[src/rtl/alu_mdu.sv]
// alu_mdu: clocked ALU with registered flags and an iterative shift-add multiplier / restoring divider.
// The divider is built only when ALU_DIV_EN is defined; otherwise DIVU/DIV decode as illegal codes.
module alu_mdu #(
  parameter int unsigned WIDTH = 32,
  parameter int unsigned CNT_W = $clog2(WIDTH) + 1
) (
  input  logic             clk,
  input  logic             rst_n,
  input  logic             start,
  input  logic [3:0]       control,
  input  logic [WIDTH-1:0] s,
  input  logic [WIDTH-1:0] t,
  output logic             busy,
  output logic             done,
  output logic [WIDTH-1:0] result,
  output logic [WIDTH-1:0] hi,
  output logic             cout,
  output logic             overflow,
  output logic             zero,
  output logic             div_zero,
  output logic             illegal
);
  localparam int unsigned W2 = 2 * WIDTH;

  localparam logic [1:0] IDLE = 2'd0;
  localparam logic [1:0] MUL  = 2'd1;
`ifdef ALU_DIV_EN
  localparam logic [1:0] DIV  = 2'd2;
`endif
  localparam logic [1:0] DONE = 2'd3;

  localparam logic [3:0] OP_AND   = 4'h0;
  localparam logic [3:0] OP_OR    = 4'h1;
  localparam logic [3:0] OP_ADD   = 4'h2;
  localparam logic [3:0] OP_SUB   = 4'h6;
  localparam logic [3:0] OP_SLT   = 4'h7;
  localparam logic [3:0] OP_MULTU = 4'h8;
  localparam logic [3:0] OP_MULT  = 4'h9;
`ifdef ALU_DIV_EN
  localparam logic [3:0] OP_DIVU  = 4'hA;
  localparam logic [3:0] OP_DIV   = 4'hB;
`endif
  localparam logic [3:0] OP_NOR   = 4'hC;
  localparam logic [3:0] OP_SLTU  = 4'hD;

  logic [1:0]       state, state_nxt;
  logic [CNT_W-1:0] cnt, cnt_nxt;
  logic [WIDTH-1:0] acc_hi, acc_hi_nxt, acc_lo, acc_lo_nxt, opb, opb_nxt;
  logic             neg_lo, neg_lo_nxt;
  logic [WIDTH-1:0] result_nxt, hi_nxt;
  logic             cout_nxt, overflow_nxt, zero_nxt, div_zero_nxt, illegal_nxt;

  // Single-cycle ALU
  logic [WIDTH:0]   add_sum, sub_sum;
  logic [WIDTH-1:0] alu_res;
  logic             alu_cout, alu_ovf, alu_ill;

  assign add_sum = {1'b0, s} + {1'b0, t};
  assign sub_sum = {1'b0, s} + {1'b0, ~t} + (WIDTH+1)'(1);

  always_comb begin
    alu_res  = '0;
    alu_cout = 1'b0;
    alu_ovf  = 1'b0;
    alu_ill  = 1'b0;
    case (control)
      OP_AND:  alu_res = s & t;
      OP_OR:   alu_res = s | t;
      OP_NOR:  alu_res = ~(s | t);
      OP_ADD: begin
        alu_res  = add_sum[WIDTH-1:0];
        alu_cout = add_sum[WIDTH];
        alu_ovf  = (s[WIDTH-1] == t[WIDTH-1]) && (add_sum[WIDTH-1] != s[WIDTH-1]);
      end
      OP_SUB: begin
        alu_res  = sub_sum[WIDTH-1:0];
        alu_cout = sub_sum[WIDTH];
        alu_ovf  = (s[WIDTH-1] != t[WIDTH-1]) && (sub_sum[WIDTH-1] != s[WIDTH-1]);
      end
      OP_SLT:  alu_res = {{(WIDTH-1){1'b0}}, ($signed(s) < $signed(t))};
      OP_SLTU: alu_res = {{(WIDTH-1){1'b0}}, (s < t)};
      default: alu_ill = 1'b1;
    endcase
  end

  // Signed MULT/DIV have odd codes; iterate on magnitudes and fix signs at the end
  logic             sgn_op;
  logic [WIDTH-1:0] mag_s, mag_t;
  assign sgn_op = control[0];
  assign mag_s  = (sgn_op && s[WIDTH-1]) ? (~s + WIDTH'(1)) : s;
  assign mag_t  = (sgn_op && t[WIDTH-1]) ? (~t + WIDTH'(1)) : t;

  logic [WIDTH:0]   mul_sum;
  logic [WIDTH-1:0] mul_hi, mul_lo;
  logic [W2-1:0]    mul_prod;
  assign mul_sum  = {1'b0, acc_hi} + (acc_lo[0] ? {1'b0, opb} : {(WIDTH+1){1'b0}});
  assign mul_hi   = mul_sum[WIDTH:1];
  assign mul_lo   = {mul_sum[0], acc_lo[WIDTH-1:1]};
  assign mul_prod = neg_lo ? (~{mul_hi, mul_lo} + W2'(1)) : {mul_hi, mul_lo};

`ifdef ALU_DIV_EN
  logic             neg_hi, neg_hi_nxt, ovf_pend, ovf_pend_nxt;
  logic [WIDTH:0]   div_sh;
  logic             div_ok;
  logic [WIDTH-1:0] div_hi, div_lo, div_q, div_r;
  // Remainder stays below the divisor, so the difference always fits WIDTH bits
  assign div_sh = {acc_hi, acc_lo[WIDTH-1]};
  assign div_ok = div_sh >= {1'b0, opb};
  assign div_hi = div_ok ? (div_sh[WIDTH-1:0] - opb) : div_sh[WIDTH-1:0];
  assign div_lo = {acc_lo[WIDTH-2:0], div_ok};
  assign div_q  = neg_lo ? (~div_lo + WIDTH'(1)) : div_lo;
  assign div_r  = neg_hi ? (~div_hi + WIDTH'(1)) : div_hi;
`endif

  always_comb begin
    state_nxt    = state;
    cnt_nxt      = cnt;
    acc_hi_nxt   = acc_hi;
    acc_lo_nxt   = acc_lo;
    opb_nxt      = opb;
    neg_lo_nxt   = neg_lo;
`ifdef ALU_DIV_EN
    neg_hi_nxt   = neg_hi;
    ovf_pend_nxt = ovf_pend;
`endif
    result_nxt   = result;
    hi_nxt       = hi;
    cout_nxt     = cout;
    overflow_nxt = overflow;
    zero_nxt     = zero;
    div_zero_nxt = div_zero;
    illegal_nxt  = illegal;
    case (state)
      IDLE: begin
        if (start) begin
          cnt_nxt    = '0;
          acc_hi_nxt = '0;
          acc_lo_nxt = mag_s;
          opb_nxt    = mag_t;
          neg_lo_nxt = sgn_op && (s[WIDTH-1] ^ t[WIDTH-1]);
          if (control == OP_MULTU || control == OP_MULT) begin
            state_nxt = MUL;
          end
`ifdef ALU_DIV_EN
          else if (control == OP_DIVU || control == OP_DIV) begin
            neg_hi_nxt   = sgn_op && s[WIDTH-1];
            ovf_pend_nxt = sgn_op && (s == {1'b1, {(WIDTH-1){1'b0}}}) && (t == {WIDTH{1'b1}});
            if (t == '0) begin
              state_nxt    = DONE;
              result_nxt   = {WIDTH{1'b1}};
              hi_nxt       = s;
              cout_nxt     = 1'b0;
              overflow_nxt = 1'b0;
              zero_nxt     = 1'b0;
              div_zero_nxt = 1'b1;
              illegal_nxt  = 1'b0;
            end else begin
              state_nxt = DIV;
            end
          end
`endif
          else begin
            state_nxt    = DONE;
            result_nxt   = alu_res;
            hi_nxt       = '0;
            cout_nxt     = alu_cout;
            overflow_nxt = alu_ovf;
            zero_nxt     = (alu_res == '0);
            div_zero_nxt = 1'b0;
            illegal_nxt  = alu_ill;
          end
        end
      end
      MUL: begin
        acc_hi_nxt = mul_hi;
        acc_lo_nxt = mul_lo;
        cnt_nxt    = cnt + CNT_W'(1);
        if (cnt == CNT_W'(WIDTH - 1)) begin
          state_nxt    = DONE;
          result_nxt   = mul_prod[WIDTH-1:0];
          hi_nxt       = mul_prod[W2-1:WIDTH];
          cout_nxt     = 1'b0;
          overflow_nxt = 1'b0;
          zero_nxt     = (mul_prod[WIDTH-1:0] == '0);
          div_zero_nxt = 1'b0;
          illegal_nxt  = 1'b0;
        end
      end
`ifdef ALU_DIV_EN
      DIV: begin
        acc_hi_nxt = div_hi;
        acc_lo_nxt = div_lo;
        cnt_nxt    = cnt + CNT_W'(1);
        if (cnt == CNT_W'(WIDTH - 1)) begin
          state_nxt    = DONE;
          result_nxt   = div_q;
          hi_nxt       = div_r;
          cout_nxt     = 1'b0;
          overflow_nxt = ovf_pend;
          zero_nxt     = (div_q == '0);
          div_zero_nxt = 1'b0;
          illegal_nxt  = 1'b0;
        end
      end
`endif
      DONE:    state_nxt = IDLE;
      default: state_nxt = IDLE;
    endcase
  end

  always_ff @(posedge clk or negedge rst_n) begin
    if (!rst_n) begin
      state    <= IDLE;
      cnt      <= '0;
      acc_hi   <= '0;
      acc_lo   <= '0;
      opb      <= '0;
      neg_lo   <= 1'b0;
`ifdef ALU_DIV_EN
      neg_hi   <= 1'b0;
      ovf_pend <= 1'b0;
`endif
      busy     <= 1'b0;
      done     <= 1'b0;
      result   <= '0;
      hi       <= '0;
      cout     <= 1'b0;
      overflow <= 1'b0;
      zero     <= 1'b1;
      div_zero <= 1'b0;
      illegal  <= 1'b0;
    end else begin
      state    <= state_nxt;
      cnt      <= cnt_nxt;
      acc_hi   <= acc_hi_nxt;
      acc_lo   <= acc_lo_nxt;
      opb      <= opb_nxt;
      neg_lo   <= neg_lo_nxt;
`ifdef ALU_DIV_EN
      neg_hi   <= neg_hi_nxt;
      ovf_pend <= ovf_pend_nxt;
`endif
      busy     <= (state_nxt != IDLE);
      done     <= (state_nxt == DONE);
      result   <= result_nxt;
      hi       <= hi_nxt;
      cout     <= cout_nxt;
      overflow <= overflow_nxt;
      zero     <= zero_nxt;
      div_zero <= div_zero_nxt;
      illegal  <= illegal_nxt;
    end
  end

endmodule

[config.mk]
export PLATFORM = asap7
export DESIGN_NAME = alu_mdu
export DESIGN_NICKNAME = d
export VERILOG_FILES = /design/src/rtl/alu_mdu.sv
export SDC_FILE = /design/constraint.sdc
export NUM_CORES = 1
export LEC_CHECK = 0
export ABC_AREA = 1
export BUFFER_PORTS_ARGS = -buffer_cell BUFx2_ASAP7_75t_R
export CORE_MARGIN = 2
export CORE_UTILIZATION = 63
export CORNER = WC
export CTS_CLUSTER_DIAMETER = 50
export DETAILED_ROUTE_END_ITERATION = 8
export PLACE_DENSITY = 0.94
export REMOVE_ABC_BUFFERS = 1
export SETUP_SLACK_MARGIN = 10.0
export SLEW_MARGIN = 15
export SYNTH_ARGS = -nofsm -noshare
export SYNTH_HDL_FRONTEND = slang
export SYNTH_SLANG_ARGS = --single-unit
export TNS_END_PERCENT = 5
[constraint.sdc]
# times in ps, capacitances in fF
create_clock -name clk -period 890 [get_ports clk]
set_input_delay 178 -clock clk [delete_from_list [all_inputs] [get_ports clk]]
set_output_delay 178 -clock clk [all_outputs]
set_load 10 [all_outputs]
==> results by group, run 1 <==
Critical path
  • RR Startpoint: acc_lo[0]
  • Crit-path max FO: 26
  • Startpoint types: register
  • Register-to-Register Path Depth: 19
  • Flop2flop setup slack: 33 ps
  • Setup crit end kind: register
  • CP Class: register to register
  • Arrival @ worst endpoint: 933 ps
  • R2r endpoint: hi[27]
  • CP startpoint: acc_lo[0]
  • Required time worst endpoint: 966 ps

Synth
  • Synthesis warning total: 1
  • Post-synthesis sequential area ratio: 21.5%
  • Post-synth top area share: 21.5%
  • Ys async rst share: 100%
  • Adder-cell share of the synthesized area: 0.759%
  • Largest family of logic cells by synthesized area: simple AND/OR/NAND/NOR gates
  • Post-Syn Instances: 2734
  • FF+latch count, synth: 173
  • Prevailing post-synth register cell: DFFASRHQNx1
  • Avg Cell Area, Syn: 0.112 µm²
  • Simple-gate share of the synthesized area: 30.2%
  • Post-synthesis xor/xnor area fraction: 9.64%
  • Mapped cell area: 305 µm²
  • Top cells by area, synth: DFFASRHQNx1, NOR2x1, XOR2x2, NAND2x1, INVx1
  • Yosys cell types: 45
  • Count leader, synth: INVx1
  • Post-synthesis compound-gate area fraction: 27.6%
  • Synth area leader: DFFASRHQNx1
  • Commonest cells in the netlist: INVx1, NOR2x1, NAND2x1

Layout
  • Share of cells above drive strength 1: 22.1%
  • Synthesis-to-finish area growth: 7.43%
  • Non-Filler Instances: 3139
  • # diodes: 0
  • Nets: 3041
  • Post-layout util: 69.3%
  • Fill count: 2182
  • Final Cell Area: 328 µm²

Detailed routing
  • DRT iter0 DRCs: 575
  • M2 Wirelength: 2.20 mm
  • Antenna Nets Post-Route: 0
  • Routed length on M4: 1.22 mm
  • Via-to-Cell Ratio: 7.93
  • Drt total wl: 7.80 mm
  • Post-route DRC: 0
  • DR WL M3: 4.04 mm
  • Vias: 24900
  • WL/cell: 2.49 µm
  • Pre-antenna DRT Iters: 5

Timing
  • Crit share post-route: 96.3%
  • RSZ-0062 raised after global routing: false
  • F_max: 1170 MHz
  • # setup viols final: 0
  • Relative slew margins: 17.7%
  • Period minus WS final: 857 ps
  • Clock Skews: 12.6 ps
  • Final Hold Violating Endpoints: 0
  • Setup TNS: 0 ps
  • Max-slew violations: 0
  • Actual slew at the worst max-slew pin: 263 ps

Clocking
  • Skew-Pair Late Insertion Delay: 122 ps
  • CTS tree: done
  • CTS clk-pin slew, worst paths: 22 ps
  • Total CTS buffers: 17
  • H-tree depth: 4
  • Post-CTS Repair Setup Buffers: 0
  • CTS Root Buffer Type: BUFx8
  • CTS Sinks: 173
  • Post-cts hold buffer count: 0
  • Max Buffers Root-to-Sink: 2

Place
  • PortBufs: 140
  • Placed Area: 320 µm²
  • RePlAce Congestion: 0.700
  • Post-DP HPWL: 6.39 mm
  • Placed insts: 3108

Power
  • Power per cell area: 4670 nW/µm²
  • VDD IR max: 0.00371 V
  • Tot Pwr: 1.53 mW
  • Leak pwr: 3250 nW

Run
  • Max-Cap Viols: 0

Floorplan
  • IO Count: 142
  • Die ar.: 677 µm²
  • Site row count: 80
  • Die height: 26.0 µm
  • Core area: 474 µm²
  • Die Span X: 26.0 µm
  • Initial Util: 64.5%

Run status
  • Status: finished, final reports clean

Global route
  • GRT Residual Overflow: 0
  • Total Routing Usage GR: 13.6%
  • Largest net degree at the start of global routing: 92
  • First-pass GRT wire length: 11.9 mm
  • Vias in the first global route: 22700

Worst hold path
  • Hold/Removal Path Class: input pin to asynchronous set/reset pin
[cell families (layout without fill, tap and decap cells)]
kind of cell               after synthesis  count (layout)
xor gates and xnor gates               183             183
buffers and inverters                  611             684
and+or+nand+nor                        990             990
other                                    2             174
adders and majority gates               16              16
DFF                                    173             173
AOI/OAI and AO/OA                      759             759
[power breakdown]
group,internal [mW],switching (mW)
sequential,0.256,0.0587
clock,0.112,0.0833
combinational,0.411,0.608
[area by class of cell]
class	instances	area [µm²]	share of cell area (%)
clock buffer	19	5.55	1.69
clock inverter	12	2.13	0.649
inverter	479	21.1	6.43
multi-input combinational	1948	208	63.5
sequential	173	65.6	20.0
tap	160	4.67	1.42
tie	174	7.61	2.32
timing repair buffer	174	13.1	3.99
[worst max path at each step]
stage | cells past startpoint | endpoint | slack [ps]
2_1_floorplan | 8 | illegal | -919
3_3_place_gp | 16 | opb[28] | 43
3_5_place_dp | 20 | zero | 38
4_1_cts | 19 | hi[27] | 42
5_1_grt | 19 | hi[27] | 10
6_report | 19 | hi[27] | 33
[sequential cells by signal (all words and copies together), names as in the netlist]
register	cells
acc_hi	32
acc_lo	32
hi	32
opb	32
result	32
cnt	6
cout	1
done	1
illegal	1
neg_lo	1
overflow	1
state	1
zero	1
[timing repair]
| item | CTS | global route |
|---|---|---|
| endpoints found under the setup margin | 0 | 2 |
| hold endpoints to repair | 0 | 0 |
| gates resized for setup | 0 | 1 |
[metrics by stage]
stage | hold WS (ps) | setup slack [ps]
2_1_floorplan | 79.5 | -919
3_3_place_gp | 82.7 | 43.3
3_5_place_dp | 82.8 | 37.6
4_1_cts | 82.6 | 41.9
5_1_grt | 81.7 | 10.5
6_report | 77.1 | 32.8
[layout by cell type (no fill, tap or decap), drive strengths merged]
cell type / count
AOI221: 7
FA: 3
TIELO: 1
OR3: 42
NOR3: 20
AND3: 68
MAJ: 13
OR4: 2
XNOR2: 19
AOI211: 3
NOR2: 369
AO32: 61
AOI21: 132
OAI22: 9
OR5: 1
AO221: 53
TIEHI: 173
DFFASRHQN: 173
CKINVDC: 4
OR2: 9
AO22: 20
BUF: 193
OA211: 1
NAND3: 25
AO21: 217
INV: 487
NAND2: 300
AND5: 3
XOR2: 164
AND4: 11
OA21: 69
AND2: 140
AOI22: 12
OAI21: 175
[critical path, stage by stage, from the launching register on]
cell,delay [ps]
DFFASRHQNx1,100
BUFx4,82
NOR2x1,53
XOR2x2,62
NAND2x1,37
INVx1,33
NAND2x2,33
INVx1,20
NAND2x1,30
INVx2,18
OAI21x1,24
NAND3x1,27
NAND2x1,47
NOR2x1,51
NAND2x2,36
NOR3x2,33
NAND2x1,32
XOR2x1,37
OAI21x1,18
OAI22x1,26
[layer usage]
layer / vias up / global-route usage [%]
M4: 252 / 3.55
M7: - / 0
M6: 0 / 0
M3: 2276 / 29.8
M2: 13300 / 28.3
M1: 9124 / -
M5: 2 / 4.08
(Power assumes the default switching activity.)
==> run 2, diff against run 1 <==
--- a/config.mk
+++ b/config.mk
@@ -12,7 +12,7 @@
 export CORNER = WC
 export CTS_CLUSTER_DIAMETER = 50
 export DETAILED_ROUTE_END_ITERATION = 8
-export PLACE_DENSITY = 0.94
+export PLACE_DENSITY = 0.92
 export REMOVE_ABC_BUFFERS = 1
 export SETUP_SLACK_MARGIN = 10.0
 export SLEW_MARGIN = 15
==> results by group, run 2 (synthesized netlist as in run 1, its figures left out) <==
Place
  • PortBufs: 140
  • Post-DP HPWL: 6.40 mm
  • RePlAce Congestion: 0.667

Timing
  • Setup TNS: 0 ps
  • Final Hold Violating Endpoints: 0
  • Clock Skews: 10.2 ps
  • RSZ-0062 raised after global routing: false
  • Actual slew at the worst max-slew pin: 255 ps
  • Relative slew margins: 20.3%
  • Max-slew violations: 0
  • Period minus WS final: 853 ps
  • Crit share post-route: 95.8%
  • Worst hold margin: 73.8 ps
  • # setup viols final: 0
  • F_max: 1170 MHz

Critical path
  • Crit-path max FO: 36
  • CP bufs+invs: 4
  • Most used cell along the critical path: NAND2x1
  • Setup crit end kind: register
  • Startpoint types: register
  • Delay-heaviest family, CP: simple AND/OR/NAND/NOR gates
  • CP startpoint: acc_lo[0]
  • Arrival @ worst endpoint: 925 ps
  • Critical-path cell list: BUFx6f, NOR2x1, XOR2x2, NAND2x1, INVx1, NAND2x2, INVx1, NAND2x1, INVx2, OAI21x1, NAND3x1, NAND2x1, NOR2x1, NAND2x2, NOR3x2, NAND2x1, XOR2x1, OAI21x1, OAI22x1
  • Crit-path max cell delay: 93 ps
  • Slowest CP cell: DFFASRHQNx1
  • RR Startpoint: acc_lo[0]
  • CP Class: register to register
  • Required time worst endpoint: 962 ps

Detailed routing
  • Drt total wl: 7.74 mm
  • Pre-antenna DRT Iters: 4
  • DRT iter0 DRCs: 592
  • Vias: 24700
  • Via-to-Cell Ratio: 7.88
  • Antenna Nets Post-Route: 0
  • Post-route DRC: 0
  • WL/cell: 2.46 µm

Global route
  • Total Routing Usage GR: 13.4%
  • GRT Residual Overflow: 0
  • First-pass GRT wire length: 11.7 mm
  • Largest net degree at the start of global routing: 92
  • Vias in the first global route: 22400

Layout
  • Nets: 3041
  • Share of cells above drive strength 1: 22.1%
  • Commonest non-fill, non-tap cell in the layout: INVx1
  • Area of the multi-input gates: 208 µm²
  • Reg area: 65.6 µm²
  • Synthesis-to-finish area growth: 7.42%
  • Commonest cells after routing, fill and taps aside: INVx1, NOR2x1, NAND2x1
  • Fill count: 2235
  • # diodes: 0

Worst hold path
  • Hold/Removal Path Class: input pin to asynchronous set/reset pin

Clocking
  • Skew-Pair Late Insertion Delay: 119 ps
  • Post-CTS Repair Setup Buffers: 0
  • Post-CTS resize count: 0
  • CTS Root Buffer Type: BUFx8
  • CTS tree: done
  • H-tree depth: 4
  • Max Buffers Root-to-Sink: 2
  • CTS Sinks: 173
  • CTS clk-pin slew, worst paths: 20 ps
  • Post-cts hold buffer count: 0
  • Total CTS buffers: 17

Floorplan
  • Core area: 474 µm²
  • Site row count: 80
  • IO Count: 142
  • Die height: 26.0 µm
  • Initial Util: 64.5%
  • Die ar.: 677 µm²
  • Die Span X: 26.0 µm

Power
  • Leak pwr: 3250 nW
  • Power per cell area: 4660 nW/µm²
  • VDD IR max: 0.00334 V
  • Tot Pwr: 1.53 mW

Run
  • Max-Cap Viols: 0

Run status
  • Status: finished, final reports clean
## run 2: cell count changes in the layout (fill, tap and decap cells not counted), sizes merged
cell,previous run,this run
INV,487,488
BUF,193,194
CKINVDC,4,3
## run 2: path summary, 6_finish.rpt
path | slack (ps) | end | cells after the start
setup / recovery | 37 | hi[27] | 19
hold / removal | 74 | hi[30] | 1
setup reg to reg | 37 | hi[27] | 19
hold reg to reg | 83 | hi[21] | 1
max in group asynchronous | 575 | opb[2] | 2
min in group clk | 83 | hi[21] | 1
## run 2: per-stage QoR
stage / util, % / instance area (µm²) / std cells / setup WS (ps)
after global placement: 67.7 / 321 / 3108 / 41.5
after CTS: 69.3 / 328 / 3140 / 54.7
after floorplan: - / 303 / 2774 / -919
after global routing: 69.3 / 328 / 3140 / 10.8
final: 69.3 / 328 / 3140 / 37.0
after detailed placement: 67.7 / 321 / 3108 / 28.9
## run 2: area by class of cell
class	instances	area share [%]
tie	174	2.32
timing repair buffer	174	3.99
clock buffer	20	1.75
inverter	479	6.43
multi-input combinational	1948	63.5
clock inverter	12	0.582
tap	160	1.42
sequential	173	20.0
## run 2: routing by layer
layer / global-route usage (%) / vias up / wire, µm
M1: - / 9124 / -
M2: 28.5 / 13100 / 2200
M3: 30.0 / 2250 / 4040
M4: 2.78 / 249 / 1170
M5: 3.32 / 10 / 282
M6: 0.0446 / 7 / 6
M7: 0.339 / - / 23
## run 2: worst register-to-register path, stage by stage, from the launching register on
cell and delay (ps):
DFFASRHQNx1 93, BUFx6f 70, NOR2x1 80, XOR2x2 66, NAND2x1 37, INVx1 30, NAND2x2 30, INVx1 21
NAND2x1 32, INVx2 19, OAI21x1 24, NAND3x1 26, NAND2x1 48, NOR2x1 50, NAND2x2 34, NOR3x2 31
NAND2x1 31, XOR2x1 38, OAI21x1 20, OAI22x1 28
## run 2: report_power, final
part	internal [mW]	switching [mW]	total [mW]	leakage (nW)
registers	0.256	0.0591	0.316	369
clock network	0.115	0.0828	0.197	146
logic	0.410	0.604	1.02	2740
total	0.781	0.746	1.53	3250
